==> config.mk <==
export PLATFORM = ihp-sg13g2
export DESIGN_NAME = gray_to_binary_tracker
export DESIGN_NICKNAME = d
export VERILOG_FILES = /design/src/rtl/gray_to_binary_tracker.sv
export SDC_FILE = /design/constraint.sdc
export NUM_CORES = 1
export LEC_CHECK = 0
export BUFFER_PORTS_ARGS = -buffer_cell sg13g2_buf_4
export CORE_MARGIN = 25
export CORE_UTILIZATION = 55
export CTS_CLUSTER_DIAMETER = 100
export CTS_CLUSTER_SIZE = 8
export DETAILED_ROUTE_END_ITERATION = 12
export HOLD_SLACK_MARGIN = 0.03
export PLACE_DENSITY = 0.81
export SYNTH_ARGS = -nofsm -noshare
export SYNTH_HDL_FRONTEND = slang
export SYNTH_SLANG_ARGS = --single-unit
==> constraint.sdc <==
create_clock -name clk -period 1.67 [get_ports clk]
set_clock_uncertainty 0.05 [all_clocks]
set_input_delay 0 -clock clk [delete_from_list [all_inputs] [get_ports clk]]
set_output_delay 0 -clock clk [all_outputs]
set_load 0.01 [all_outputs]
==> src/rtl/gray_to_binary_tracker.sv <==
// Synchronises an asynchronous Gray-coded value, decodes it to binary and
// reports each change with its direction, plus illegal multi-bit Gray steps.
module gray_to_binary_tracker #(
    parameter int WIDTH       = 4,
    parameter int SYNC_STAGES = 2,
    parameter int ERR_CNT_W   = 8
) (
    input  logic                 clk,
    input  logic                 rst_n,
    input  logic [WIDTH-1:0]     gray_in,
    input  logic                 clear_err,
    output logic [WIDTH-1:0]     bin_out,
    output logic                 bin_valid,
    output logic                 changed,
    output logic                 dir_up,
    output logic                 step_err,
    output logic [ERR_CNT_W-1:0] err_count
);

    localparam logic [ERR_CNT_W-1:0] ERR_MAX = {ERR_CNT_W{1'b1}};

    logic [WIDTH-1:0]       sync_reg [SYNC_STAGES];
    logic [SYNC_STAGES-1:0] fill_reg;
    logic                   primed_reg;
    logic [WIDTH-1:0]       prev_g_reg;
    logic [WIDTH-1:0]       bin_out_reg;
    logic                   bin_valid_reg;
    logic                   changed_reg;
    logic                   dir_up_reg;
    logic                   step_err_reg;
    logic [ERR_CNT_W-1:0]   err_count_reg;

    logic [WIDTH-1:0]       g;
    logic [WIDTH-1:0]       b;
    logic [WIDTH-1:0]       d;
    logic [WIDTH-1:0]       prev_b_inc;
    logic                   changed_next;
    logic                   step_err_next;
    logic                   dir_up_next;
    logic                   err_event;

    // Plain flop chain: nothing may sit between the metastability stages.
    generate
        for (genvar gi = 0; gi < SYNC_STAGES; gi++) begin : g_sync
            always_ff @(posedge clk or negedge rst_n) begin
                if (!rst_n) begin
                    sync_reg[gi] <= '0;
                end else if (gi == 0) begin
                    sync_reg[gi] <= gray_in;
                end else begin
                    sync_reg[gi] <= sync_reg[(gi == 0) ? 0 : gi-1];
                end
            end
        end
    endgenerate

    assign g = sync_reg[SYNC_STAGES-1];

    // Each binary bit is the XOR of all Gray bits at or above it.
    generate
        for (genvar gi = 0; gi < WIDTH; gi++) begin : g_decode
            assign b[gi] = ^g[WIDTH-1:gi];
        end
    endgenerate

    assign d             = g ^ prev_g_reg;
    assign prev_b_inc    = bin_out_reg + 1'b1;
    assign changed_next  = (d != '0);
    // More than one bit set iff clearing the lowest set bit leaves something.
    assign step_err_next = ((d & (d - 1'b1)) != '0);
    assign dir_up_next   = changed_next & ~step_err_next & (b == prev_b_inc);
    assign err_event     = primed_reg & step_err_next;

    always_ff @(posedge clk or negedge rst_n) begin
        if (!rst_n) begin
            fill_reg      <= '0;
            primed_reg    <= 1'b0;
            prev_g_reg    <= '0;
            bin_out_reg   <= '0;
            bin_valid_reg <= 1'b0;
            changed_reg   <= 1'b0;
            dir_up_reg    <= 1'b0;
            step_err_reg  <= 1'b0;
            err_count_reg <= '0;
        end else begin
            fill_reg    <= {fill_reg[SYNC_STAGES-2:0], 1'b1};
            bin_out_reg <= b;
            prev_g_reg  <= g;

            if (primed_reg) begin
                changed_reg  <= changed_next;
                step_err_reg <= step_err_next;
                dir_up_reg   <= dir_up_next;
            end else begin
                changed_reg  <= 1'b0;
                step_err_reg <= 1'b0;
                dir_up_reg   <= 1'b0;
                if (fill_reg[SYNC_STAGES-1]) begin
                    primed_reg    <= 1'b1;
                    bin_valid_reg <= 1'b1;
                end
            end

            // A clear on the same edge as an error leaves that error counted.
            if (clear_err) begin
                err_count_reg <= err_event ? ERR_CNT_W'(1) : '0;
            end else if (err_event && (err_count_reg != ERR_MAX)) begin
                err_count_reg <= err_count_reg + 1'b1;
            end
        end
    end

    assign bin_out   = bin_out_reg;
    assign bin_valid = bin_valid_reg;
    assign changed   = changed_reg;
    assign dir_up    = dir_up_reg;
    assign step_err  = step_err_reg;
    assign err_count = err_count_reg;

endmodule
-- Word-level counts from Yosys, hierarchy flattened
Index checks and enable logic that the tools add are counted.
Widths: inputs -> output; s select.
- $add $sub $neg: 3
- equal/unequal tests: 2
- muxes and demuxes: 8
- bitwise logic cells: 7
- reduce and logical (&&, ||, !) cells: 8
- operator list (cell ; count):
    $mux 8 ; 2
    $add 8x1->8 const B ; 1
    $ne 8x8->1 const B ; 1
    $reduce_bool 4->1 ; 2
    $mux 1 ; 6
    $add 4x1->4 const B ; 1
    $and 4x4->4 ; 1
    $eq 4x4->1 ; 1
    $reduce_xor 4->1 ; 1
    $sub 4x1->4 const B ; 1
    $xor 4x4->4 ; 1
    $and 1x1->1 ; 3
    $reduce_xor 3->1 ; 1
    $not 1->1 ; 2
    $reduce_and 2->1 ; 1
    $reduce_bool 2->1 ; 1
    $reduce_xor 2->1 ; 1
    $logic_and 1x1->1 ; 1
- flip-flop bits (word level): 31
- input port bits: 7
- output and inout port bits: 16
- logic and storage cells: 39

-- Depth between registers and ports, before layout
Gate-level depths: netlist of the first run.
- word-level depth: 8
- depth in mapped cells: 7
- gate-level depth less buffers: 5

-- Least setup slack after synthesis of the first run
OpenSTA, ideal clock, no wires.
- path type: register to register
- start point: register sync_reg (netlist bit g[3])
- end point: register err_count_reg[5] (netlist: err_count[5])
- library setup time: 123 ps
- arrival time: 986 ps
- required time: 1497 ps
- setup slack: 511 ps
- stages on the path, launching flop included: 8
- path buffers: 2
- clock period less this slack: 1159 ps
- path through: dfrbpq_1 > buf_8 > xnor2_1 > o21ai_1 > a22oi_1 > buf_8 > or3_2 > a21oi_1
- cells in the longest elaborated chain, start to end: 7
- RTL lines (element ; RTL line ; RTL):
    from (decl) ; 22 ; logic [WIDTH-1:0] sync_reg [SYNC_STAGES];
    from (signal, indexed assignment) ; 49 ; sync_reg[gi] <= gray_in;
    from (signal, indexed assignment) ; 51 ; sync_reg[gi] <= sync_reg[(gi == 0) ? 0 : gi-1];
    $xor 4x4->4 * ; 66 ; assign d = g ^ prev_g_reg;
    $sub 4x1->4 ; 70 ; assign step_err_next = ((d & (d - 1'b1)) != '0);
    $and 4x4->4 * ; 70 ;
    $reduce_bool 4->1 * ; 70 ;
    $and 1x1->1 * ; 72 ; assign err_event = primed_reg & step_err_next;
    $logic_and 1x1->1 * ; 107 ; end else if (err_event && (err_count_reg != ERR_MAX)) begin
    $reduce_bool 2->1 (no source line) * ; n/a ;
    to (signal assigned) ; 106 ; err_count_reg <= err_event ? ERR_CNT_W'(1) : '0;
    to (signal assigned) ; 108 ; err_count_reg <= err_count_reg + 1'b1;
    to (decl) ; 31 ; logic [ERR_CNT_W-1:0] err_count_reg;
Every way passes the cells marked *; elsewhere a longest branch is shown, timed or not.
A chain may end at the register's enable or synchronous reset.

==> results_tabular.tex, run 1 <==
\begin{tabular}{lr}
\hline
Metric & Value \\
\hline
\multicolumn{2}{l}{\textbf{Global routing}} \\
\quad GR Metal4 Demand/Resource & 0\% \\
\quad Gr busiest metal & Metal2 \\
\quad Global-route wire length before repair & 6328 um \\
\quad Global-route Metal3 utilization & 6.242\% \\
\quad Number of global-route vias before repair & 992 \\
\quad Total track usage & 4.250\% \\
\quad Grt Metal2 use & 11.37\% \\
\quad Largest net degree at the start of global routing & 9 \\
\quad Antenna violations before repair & 0 \\
\quad Total global routing overflow & 0 \\
\multicolumn{2}{l}{\textbf{Flow run}} \\
\quad Number of maximum-capacitance constraint violations & 0 \\
\multicolumn{2}{l}{\textbf{Die}} \\
\quad Horizontal extent of the die & 117.2 um \\
\quad Die ar. & 13740 um2 \\
\quad Row Count & 17 \\
\quad Total I/O pin count & 23 \\
\quad Well tap count & 0 \\
\quad Starting utilization of the core area & 57.93\% \\
\quad Core region area & 4287 um2 \\
\quad Die Ht & 117.2 um \\
\multicolumn{2}{l}{\textbf{Layout}} \\
\quad Area taken by multi-input logic gates & 876.4 um2 \\
\quad Fillers & 188 \\
\quad Area taken by flip-flops and latches & 1470 um2 \\
\quad Area added between synthesis and finish & 18.92\% \\
\quad Largest register FFs & 8 \\
\quad ANT cells & 0 \\
\quad Commonest non-fill, non-tap cell in the layout & dfrbpq\_1 \\
\quad Share of post-route cells with drive strength above 1 & 22.56\% \\
\quad Non-filler cells, final & 164 \\
\quad Core Util, Final & 68.90\% \\
\quad Final nets & 171 \\
\quad Highest-count cells in the layout ignoring fill and taps & dfrbpq\_1, buf\_4, buf\_2 \\
\multicolumn{2}{l}{\textbf{Drt}} \\
\quad Wire length after detailed routing & 3826 um \\
\quad Detailed router's first-iteration violation count & 68 \\
\quad Antenna Nets Post-Route & 0 \\
\quad Routed vias & 955 \\
\quad Length of routed Metal4 wiring & 45 um \\
\quad Wire length on Metal2 & 2122 um \\
\quad Number of remaining DRC errors & 0 \\
\quad Metal3 wire len & 1658 um \\
\quad Number of detailed-route iterations in the first pass & 4 \\
\quad Average wire per cell in the routed design & 23.33 um \\
\quad Per-cell via count in the routed design & 5.823 \\
\multicolumn{2}{l}{\textbf{STA}} \\
\quad Number of max-slew violations in the final report & 0 \\
\quad Setup-failing EPs final & 0 \\
\quad Normalized max-slew margin & 88.12\% \\
\quad Setup repair after global routing missed its margin & no \\
\quad Worst hold margin & 146.8 ps \\
\quad Minimum clock period after layout & 1406 ps \\
\quad Setup Total Neg Slack & 0 ps \\
\quad Final clock period utilization by the worst path & 84.21\% \\
\quad Pins over their fanout limit & 0 \\
\quad Maximum clock frequency & 0.7111 GHz \\
\quad Final hold violation count & 0 \\
\quad Least-Margin Pin Slew & 297.8 ps \\
\multicolumn{2}{l}{\textbf{Setup path}} \\
\quad Biggest cell delay along the critical path & 260 ps \\
\quad Worst endpoint required time & 1730 ps \\
\quad Max FO, Critical Path & 8 \\
\quad Register-to-Register Setup Slack & 260 ps \\
\quad Critical path capture point type & flop \\
\quad Family with the most delay on the worst path & compound AO/OA/AOI/OAI gates \\
\quad Kind of critical path & flop to flop \\
\quad Critical path's slowest cell & dfrbpq\_1 \\
\quad Crit path launch type & flop \\
\quad Cell-by-cell listing of the critical path & xnor2\_1, nand3\_1, a22oi\_1, buf\_1, or3\_2, a21oi\_1 \\
\quad Arrival time reported for the critical path endpoint & 1460 ps \\
\quad Buffering stage count on the worst path with inverters included & 1 \\
\multicolumn{2}{l}{\textbf{CTS}} \\
\quad Number of buffers inserted during clock tree synthesis & 9 \\
\quad Buffer cell driving the clock tree root & buf\_2 \\
\quad Longest Clk Path Bufs & 2 \\
\quad Count of clock tree sinks & 30 \\
\quad Count of H-tree levels built during CTS & 3 \\
\quad Post-cts gate resize count & 0 \\
\quad TritonCTS clock tree & built \\
\quad Clock latency of the later-clocked register in the worst-skew pair & 230 ps \\
\quad Clock-pin slew on the worst setup and hold paths & 50 ps \\
\multicolumn{2}{l}{\textbf{Power}} \\
\quad Pwr Total & 1.477 mW \\
\quad P\_leak & 107.1 nW \\
\quad Worst IR Drop VDD & 0.004409 V \\
\quad Areal power density over the cells & 500.0 nW/um2 \\
\multicolumn{2}{l}{\textbf{Placement}} \\
\quad Placed cells & 147 \\
\quad Weighted congestion reported at the end of routability-driven placement & 0.4952 \\
\quad Number of buffer cells added on primary ports & 22 \\
\quad Final HPWL from detailed placement & 2888 um \\
\multicolumn{2}{l}{\textbf{Logic synthesis}} \\
\quad Number of instances in the synthesized netlist & 123 \\
\quad Post-synthesis cell type count & 28 \\
\quad Number of synthesis warnings & 1 \\
\quad Part of the Yosys area used for sequential elements & 59.17\% \\
\quad Syn Area/Cell & 20.19 um2 \\
\quad Register bit count reported by yosys & 30 \\
\quad Mapped Area & 2484 um2 \\
\quad Dominant synthesized flop cell & dfrbpq\_1 \\
\quad Post-Syn Nets & 130 \\
\multicolumn{2}{l}{\textbf{Run status}} \\
\quad Result of the run & complete, no violations \\
\multicolumn{2}{l}{\textbf{Worst hold path}} \\
\quad Worst min-delay path category & flop to flop \\
\hline
\end{tabular}
[through the flow]
step | worst slack (ps) | cell area [um2]
2_1_floorplan | 511.2 | 2484
3_3_place_gp | 378.3 | 2763
3_5_place_dp | 284.2 | 2763
4_1_cts | 272.0 | 2954
5_1_grt | 128.0 | 2954
6_report | 263.7 | 2954
[cell type report]
| type | count | share of cell area (%) |
|---|---|---|
| flip-flops and latches | 30 | 49.75 |
| repair buffers | 36 | 16.09 |
| tie cells | 1 | 0.2457 |
| multi-input cells | 80 | 29.67 |
| clock inverters | 2 | 0.3686 |
| clock buffers | 9 | 2.764 |
| inverters | 6 | 1.106 |
[synth_stat cells (3+ instances only)]
cell type  instances  area [um2]
xor2_1             6       87.09
nor2b_1            7       63.50
xnor2_1            4       58.06
dfrbpq_1          30        1470
o21ai_1            7       63.50
nand3_1            4       36.29
buf_4              3       43.55
a21oi_1            7       63.50
nand4_1            7       76.20
mux2_1             3       54.43
inv_1              6       32.66
or3_2              4       58.06
nor2_1             7       50.80
and2_1             6       54.43
[path summary, 6_finish.rpt]
kind                                       start                  endpoint  cells after the start
max                         bin_out[3]$_DFF_PN0_  err_count[1]$_DFFE_PN0P_                      6
max reg2reg                 bin_out[3]$_DFF_PN0_  err_count[1]$_DFFE_PN0P_                      6
min in group asynchronous                  rst_n            g[0]$_DFF_PN0_                      2
max in group asynchronous                  rst_n  err_count[0]$_DFFE_PN0P_                      4
min                        sync_reg[4]$_DFF_PN0_            g[0]$_DFF_PN0_                      0
min reg2reg                sync_reg[4]$_DFF_PN0_            g[0]$_DFF_PN0_                      0
[where the power goes]
group / total [mW] / internal [mW] / switching, mW
Clock: 0.265 / 0.109 / 0.156
Sequential: 1.04 / 1.00 / 0.0326
Combinational: 0.176 / 0.0988 / 0.0769
[metal layers]
layer | vias to the layer above | part of all wire (%)
Metal5 | - | 0
Metal4 | 0 | 1.2
Metal3 | 10 | 43
Metal2 | 418 | 55
Metal1 | 527 | -
[kinds of logic after synthesis]
logic type	synth area share [%]
multiplexers	2.995
flip-flops	59.17
other	0.2922
AND/OR/NAND/NOR	18.77
AO/OA/AOI/OAI	7.667
XOR/XNOR	5.844
buffers and inverters	5.259
[worst reg2reg max path, stage by stage, from the launching register on]
cell and delay, ps:
dfrbpq_1 260, xnor2_1 200, nand3_1 120, a22oi_1 240
buf_1 230, or3_2 140, a21oi_1 60
[timing repair]
action	CTS	global route
endpoints found under the hold margin	14	0
setup buffers	0	0
hold buffers	6	0
Power figures use the tool's default switching activity.
==> inputs of run 2 (changes only) <==
Settings changed: CORE_UTILIZATION 55 to 50, PLACE_DENSITY 0.81 to 0.78.
Clock period 1.67 ns to 1.2 ns, I/O delays scaled along.
==> run 2 against run 1 <==
  * Critical path depth up 1
  * Critical endpoint is now err_count[2]$_DFFE_PN0P_
  * Sequential cell count unchanged
  * Utilization is 1.7 points lower
  * Cell count is 12% higher
  * Clock-buffer cell count did not move
==> results_tabular.tex, run 2 (synthesis results as in run 1) <==
\begin{tabular}{lr}
\hline
Metric & Value \\
\hline
\multicolumn{2}{l}{\textbf{Run status}} \\
\quad Result of the run & complete, no violations \\
\multicolumn{2}{l}{\textbf{Layout}} \\
\quad Non-filler cells, final & 184 \\
\quad ANT cells & 0 \\
\quad Highest-count cells in the layout ignoring fill and taps & buf\_4, dfrbpq\_1, buf\_1 \\
\quad Area taken by multi-input logic gates & 894.5 um2 \\
\quad Fillers & 214 \\
\quad Commonest non-fill, non-tap cell in the layout & buf\_4 \\
\quad Final nets & 191 \\
\quad Largest register FFs & 8 \\
\quad Post-route cell area & 3184 um2 \\
\quad Area taken by flip-flops and latches & 1471 um2 \\
\quad Share of post-route cells with drive strength above 1 & 25.54\% \\
\quad Area added between synthesis and finish & 28.20\% \\
\multicolumn{2}{l}{\textbf{Die}} \\
\quad Well tap count & 0 \\
\quad Core region area & 4736 um2 \\
\quad Die Ht & 120.5 um \\
\quad Row Count & 18 \\
\quad Starting utilization of the core area & 52.45\% \\
\quad Horizontal extent of the die & 120.5 um \\
\quad Total I/O pin count & 23 \\
\quad Die ar. & 14520 um2 \\
\multicolumn{2}{l}{\textbf{Drt}} \\
\quad Number of remaining DRC errors & 0 \\
\quad Routed vias & 1047 \\
\quad Number of detailed-route iterations in the first pass & 4 \\
\quad Wire length on Metal2 & 2356 um \\
\quad Wire length after detailed routing & 4146 um \\
\quad Metal3 wire len & 1663 um \\
\quad Average wire per cell in the routed design & 22.53 um \\
\quad Highest layer used for signal routing & Metal4 \\
\quad Antenna Nets Post-Route & 0 \\
\quad Detailed router's first-iteration violation count & 50 \\
\quad Length of routed Metal4 wiring & 126 um \\
\quad Per-cell via count in the routed design & 5.690 \\
\multicolumn{2}{l}{\textbf{STA}} \\
\quad Pins over their fanout limit & 0 \\
\quad Setup repair after global routing missed its margin & yes \\
\quad Setup Total Neg Slack & 0 ps \\
\quad Fin worst setup slack & 38.97 ps \\
\quad Least-Margin Pin Slew & 220.3 ps \\
\quad Final clock period utilization by the worst path & 96.75\% \\
\quad Final hold violation count & 0 \\
\quad Maximum clock frequency & 0.8613 GHz \\
\quad Setup-failing EPs final & 0 \\
\quad Number of max-slew violations in the final report & 0 \\
\quad Minimum clock period after layout & 1161 ps \\
\quad Normalized max-slew margin & 91.22\% \\
\multicolumn{2}{l}{\textbf{Placement}} \\
\quad Number of buffer cells added on primary ports & 22 \\
\quad Placed cells & 160 \\
\quad Weighted congestion reported at the end of routability-driven placement & 0.4834 \\
\quad Placement-stage cell area & 2859 um2 \\
\quad Final HPWL from detailed placement & 3017 um \\
\quad Minimum setup slack after placement & -18.85 ps \\
\multicolumn{2}{l}{\textbf{Setup path}} \\
\quad Critical Path Most Common Cell & buf\_2 \\
\quad Max FO, Critical Path & 6 \\
\quad Arrival time reported for the critical path endpoint & 1210 ps \\
\quad Kind of critical path & flop to flop \\
\quad Critical path's slowest cell & dfrbpq\_1 \\
\quad Worst endpoint required time & 1250 ps \\
\quad Cell-by-cell listing of the critical path & xnor2\_1, o21ai\_1, a22oi\_1, buf\_2, buf\_2, or3\_2, a21oi\_1 \\
\quad Critical path capture point type & flop \\
\quad Biggest cell delay along the critical path & 190 ps \\
\quad Crit path launch type & flop \\
\multicolumn{2}{l}{\textbf{Global routing}} \\
\quad Total global routing overflow & 0 \\
\quad Antenna violations before repair & 0 \\
\quad Global-route wire length before repair & 6386 um \\
\quad Largest net degree at the start of global routing & 9 \\
\quad Number of global-route vias before repair & 1012 \\
\quad Total track usage & 4.235\% \\
\multicolumn{2}{l}{\textbf{Worst hold path}} \\
\quad Worst min-delay path category & flop to flop \\
\multicolumn{2}{l}{\textbf{CTS}} \\
\quad Buffer cell driving the clock tree root & buf\_4 \\
\quad Longest Clk Path Bufs & 2 \\
\quad Number of buffers inserted during clock tree synthesis & 9 \\
\quad Count of H-tree levels built during CTS & 3 \\
\quad TritonCTS clock tree & built \\
\quad Clock-pin slew on the worst setup and hold paths & 40 ps \\
\quad Clock latency of the later-clocked register in the worst-skew pair & 220 ps \\
\quad Count of clock tree sinks & 30 \\
\multicolumn{2}{l}{\textbf{Power}} \\
\quad P\_leak & 120.7 nW \\
\quad Pwr Total & 2.233 mW \\
\quad Worst IR Drop VDD & 0.009981 V \\
\quad Areal power density over the cells & 701.4 nW/um2 \\
\multicolumn{2}{l}{\textbf{Flow run}} \\
\quad Number of maximum-capacitance constraint violations & 0 \\
\hline
\end{tabular}
-- run 2: area by class of cell --
| class | count | share of cell area (%) |
|---|---|---|
| Inverter | 6 | 1.026 |
| Tie cell | 1 | 0.2279 |
| Clock buffer | 9 | 4.103 |
| Timing Repair Buffer | 56 | 20.00 |
| Multi-Input combinational cell | 80 | 28.09 |
| Sequential cell | 30 | 46.21 |
| Clock inverter | 2 | 0.3419 |
-- run 2: power by group --
group / total, mW / internal (mW) / switching (mW)
Sequential: 1.43 / 1.40 / 0.0306
Combinational: 0.293 / 0.161 / 0.132
Clock: 0.508 / 0.278 / 0.230
-- run 2: worst paths after layout --
check / slack [ps] / depth (start not counted) / to / start
min in group asynchronous: 310 / 2 / step_err$_DFF_PN0_ / rst_n
worst max register to register: 40 / 7 / err_count[2]$_DFFE_PN0P_ / g[0]$_DFF_PN0_
max in group asynchronous: 510 / 3 / err_count[6]$_DFFE_PN0P_ / rst_n
worst min-delay path: 140 / 0 / g[3]$_DFF_PN0_ / sync_reg[7]$_DFF_PN0_
worst min register to register: 140 / 0 / g[3]$_DFF_PN0_ / sync_reg[7]$_DFF_PN0_
worst max-delay path: 40 / 7 / err_count[2]$_DFFE_PN0P_ / g[0]$_DFF_PN0_
-- run 2: critical path: cells and delay by family, from the launching register on --
family | cells | cell delay (ps)
AOI/OAI and AO/OA | 3 | 260
xor gates and xnor gates | 1 | 160
buffers and inverters | 2 | 210
DFF | 1 | 190
and+or+nand+nor | 1 | 180
-- run 2: timing repair --
item,4_1_cts,5_1_grt
endpoints found under the hold margin,13,0
pin swaps,4,19
setup endpoints to repair,5,9
gates resized for setup,2,5
setup buffers,1,7
hold buffers,6,0
-- run 2: metal layers --
| layer | up-vias | global-route usage (%) |
|---|---|---|
| Metal1 | 572 | - |
| Metal2 | 453 | 11.79 |
| Metal3 | 22 | 5.882 |
| Metal4 | 0 | 0 |
| Metal5 | - | 0 |
-- run 2: per-stage QoR --
| step | hold slack [ps] | utilization, % |
|---|---|---|
| floorplan | -17.77 | - |
| finish | 144.3 | 67.24 |
| CTS | 146.3 | 65.67 |
| detailed placement | 43.14 | 60.38 |
| global placement | 42.70 | 60.38 |
| global route | 149.4 | 67.24 |
==> inputs of run 3 (changes only) <==
Settings changed: REMOVE_ABC_BUFFERS from default to 1.
==> run 3 against run 2 <==
  * Power fell by 0.45%
  * Critical path depth fell by 1
  * Clock power fell by 2%
  * Sequential cell count did not move
  * Fmax fell by 1.1%
  * Sequential power barely moved
  * Cell count fell by 2.2%
  * Non-clock buffer count fell by 4
  * Utilization fell by 0.80 points
  * Critical path type unchanged
==> results_tabular.tex, run 3 (synthesis results as in run 1) <==
\begin{tabular}{lr}
\hline
Metric & Value \\
\hline
\multicolumn{2}{l}{\textbf{Run status}} \\
\quad Result of the run & complete, no violations \\
\multicolumn{2}{l}{\textbf{Layout}} \\
\quad Non-filler cells, final & 180 \\
\quad Share of post-route cells with drive strength above 1 & 24.44\% \\
\quad ANT cells & 0 \\
\quad Fillers & 208 \\
\quad Core Util, Final & 66.44\% \\
\quad Final nets & 187 \\
\quad Area added between synthesis and finish & 26.66\% \\
\quad Largest register FFs & 8 \\
\quad Highest-count cells in the layout ignoring fill and taps & buf\_4, dfrbpq\_1, buf\_1 \\
\quad Commonest non-fill, non-tap cell in the layout & buf\_4 \\
\multicolumn{2}{l}{\textbf{STA}} \\
\quad Maximum clock frequency & 0.8520 GHz \\
\quad Final hold violation count & 0 \\
\quad Number of max-slew violations in the final report & 0 \\
\quad Setup Total Neg Slack & 0 ps \\
\quad Normalized max-slew margin & 90.80\% \\
\quad Fin worst setup slack & 26.33 ps \\
\quad Worst hold margin & 141.7 ps \\
\quad Pins over their fanout limit & 0 \\
\quad Setup repair after global routing missed its margin & yes \\
\quad Final clock period utilization by the worst path & 97.81\% \\
\quad Setup-failing EPs final & 0 \\
\quad Least-Margin Pin Slew & 230.6 ps \\
\quad Minimum clock period after layout & 1174 ps \\
\multicolumn{2}{l}{\textbf{Drt}} \\
\quad Detailed router's first-iteration violation count & 64 \\
\quad Routed vias & 1048 \\
\quad Wire length after detailed routing & 4003 um \\
\quad Antenna Nets Post-Route & 0 \\
\quad Number of remaining DRC errors & 0 \\
\quad Average wire per cell in the routed design & 22.24 um \\
\quad Number of detailed-route iterations in the first pass & 4 \\
\quad Per-cell via count in the routed design & 5.822 \\
\multicolumn{2}{l}{\textbf{Setup path}} \\
\quad Arrival time reported for the critical path endpoint & 1220 ps \\
\quad Buffering stage count on the worst path with inverters included & 1 \\
\quad Worst endpoint required time & 1250 ps \\
\quad Critical path capture point type & flop \\
\quad Family with the most delay on the worst path & flip-flops \\
\quad Critical path's slowest cell & dfrbpq\_1 \\
\quad Cell-by-cell listing of the critical path & xnor2\_1, nand3\_1, a22oi\_1, buf\_2, mux2\_2, and2\_1 \\
\quad Critical Path Start & g[0]\$\_DFF\_PN0\_ \\
\quad Kind of critical path & flop to flop \\
\quad Biggest cell delay along the critical path & 190 ps \\
\quad R2r startpoint & g[0]\$\_DFF\_PN0\_ \\
\quad Crit path launch type & flop \\
\quad Max FO, Critical Path & 6 \\
\multicolumn{2}{l}{\textbf{Die}} \\
\quad Die ar. & 14520 um2 \\
\quad Well tap count & 0 \\
\quad Core region area & 4736 um2 \\
\quad Horizontal extent of the die & 120.5 um \\
\quad Total I/O pin count & 23 \\
\quad Row Count & 18 \\
\quad Die Ht & 120.5 um \\
\quad Starting utilization of the core area & 52.45\% \\
\multicolumn{2}{l}{\textbf{Power}} \\
\quad Internal power component & 1.837 mW \\
\quad Sequential cell fraction of total power & 64.4\% \\
\quad P\_leak & 125.6 nW \\
\quad Relative contribution of the clock network to total power & 22.5\% \\
\quad Areal power density over the cells & 706.7 nW/um2 \\
\quad Worst IR Drop VDD & 0.005219 V \\
\quad Gate power share & 13.1\% \\
\quad Sw Pwr & 386.3 uW \\
\quad Sw Ratio & 17.38\% \\
\multicolumn{2}{l}{\textbf{Placement}} \\
\quad Final HPWL from detailed placement & 3074 um \\
\quad Weighted congestion reported at the end of routability-driven placement & 0.4793 \\
\quad Number of buffer cells added on primary ports & 22 \\
\quad Placed cells & 159 \\
\quad Minimum setup slack after placement & -0.9157 ps \\
\multicolumn{2}{l}{\textbf{CTS}} \\
\quad Clock-pin slew on the worst setup and hold paths & 40 ps \\
\quad Longest Clk Path Bufs & 2 \\
\quad TritonCTS clock tree & built \\
\quad Clock latency of the later-clocked register in the worst-skew pair & 210 ps \\
\quad Count of H-tree levels built during CTS & 3 \\
\quad Count of clock tree sinks & 30 \\
\quad Number of buffers inserted during clock tree synthesis & 9 \\
\quad Buffer cell driving the clock tree root & buf\_4 \\
\multicolumn{2}{l}{\textbf{Worst hold path}} \\
\quad Hold\_sp & sync\_reg[7]\$\_DFF\_PN0\_ \\
\quad Worst min-delay path category & flop to flop \\
\multicolumn{2}{l}{\textbf{Global routing}} \\
\quad Global-route Metal3 utilization & 6.083\% \\
\quad Largest net degree at the start of global routing & 9 \\
\quad Total global routing overflow & 0 \\
\quad Global-route wire length before repair & 6415 um \\
\quad Number of global-route vias before repair & 1052 \\
\quad Antenna violations before repair & 0 \\
\quad GR Metal4 Demand/Resource & 0.1321\% \\
\quad Grt Metal2 use & 10.93\% \\
\quad Total track usage & 4.135\% \\
\quad Gr busiest metal & Metal2 \\
\multicolumn{2}{l}{\textbf{Flow run}} \\
\quad Number of maximum-capacitance constraint violations & 0 \\
\hline
\end{tabular}
run 3: changes by cell type in the layout (fill, tap and decap cells not counted), sizes merged:
cell,before,now
buf,59,55
run 3: power groups by stage:
stage | clock [mW] | sequential (mW) | combinational (mW)
final | 0.500 | 1.43 | 0.292
after global routing | 0.559 | 1.44 | 0.318
after CTS | 0.512 | 1.43 | 0.283
after detailed placement | 0 | 1.44 | 0.267
after global placement | 0 | 1.44 | 0.261
after floorplan | 0 | 1.46 | 0.114
run 3: layout make-up:
type | instances | area, um2 | area share [%]
multi-input cells | 80 | 889.1 | 28.26
tie cells | 1 | 7.258 | 0.2307
repair buffers | 52 | 604.2 | 19.20
clock inverters | 2 | 10.89 | 0.3460
flip-flops and latches | 30 | 1471 | 46.77
clock buffers | 9 | 130.6 | 4.152
inverters | 6 | 32.66 | 1.038
run 3: routing by layer:
metal   part of all wire [%]  wire, um  vias to the layer above
Metal4                   2.7       108                        0
Metal1                     -         -                      561
Metal5                     0         0                        -
Metal2                    58      2305                      471
Metal3                    40      1589                       16
run 3: final timing paths:
path,slack [ps],end,cells after the start
hold / removal,140,g[3]$_DFF_PN0_,0
hold reg to reg,140,g[3]$_DFF_PN0_,0
max in group asynchronous,500,changed$_DFF_PN0_,3
setup reg to reg,30,err_count[6]$_DFFE_PN0P_,6
min in group asynchronous,310,g[1]$_DFF_PN0_,2
setup / recovery,30,err_count[6]$_DFFE_PN0P_,6
run 3: metrics by stage:
step / area (um2) / power [mW]
after floorplan: 2386 / 1.574
after global placement: 2854 / 1.701
after detailed placement: 2854 / 1.710
after CTS: 3101 / 2.225
after global routing: 3146 / 2.312
final: 3146 / 2.223
run 3: worst register-to-register path, stage by stage, from the launching register on:
cell	delay, ps
dfrbpq_1	190
xnor2_1	170
nand3_1	120
a22oi_1	150
buf_2	150
mux2_2	180
and2_1	70
run 3: repair_timing:
item / in CTS / in global routing
setup buffers: 1 / 4
endpoints found under the setup margin: 2 / 5
cloned: 0 / 0
resized for setup: 0 / 4
hold buffers: 6 / 0
endpoints found under the hold margin: 8 / 0
pin swaps: 1 / 9
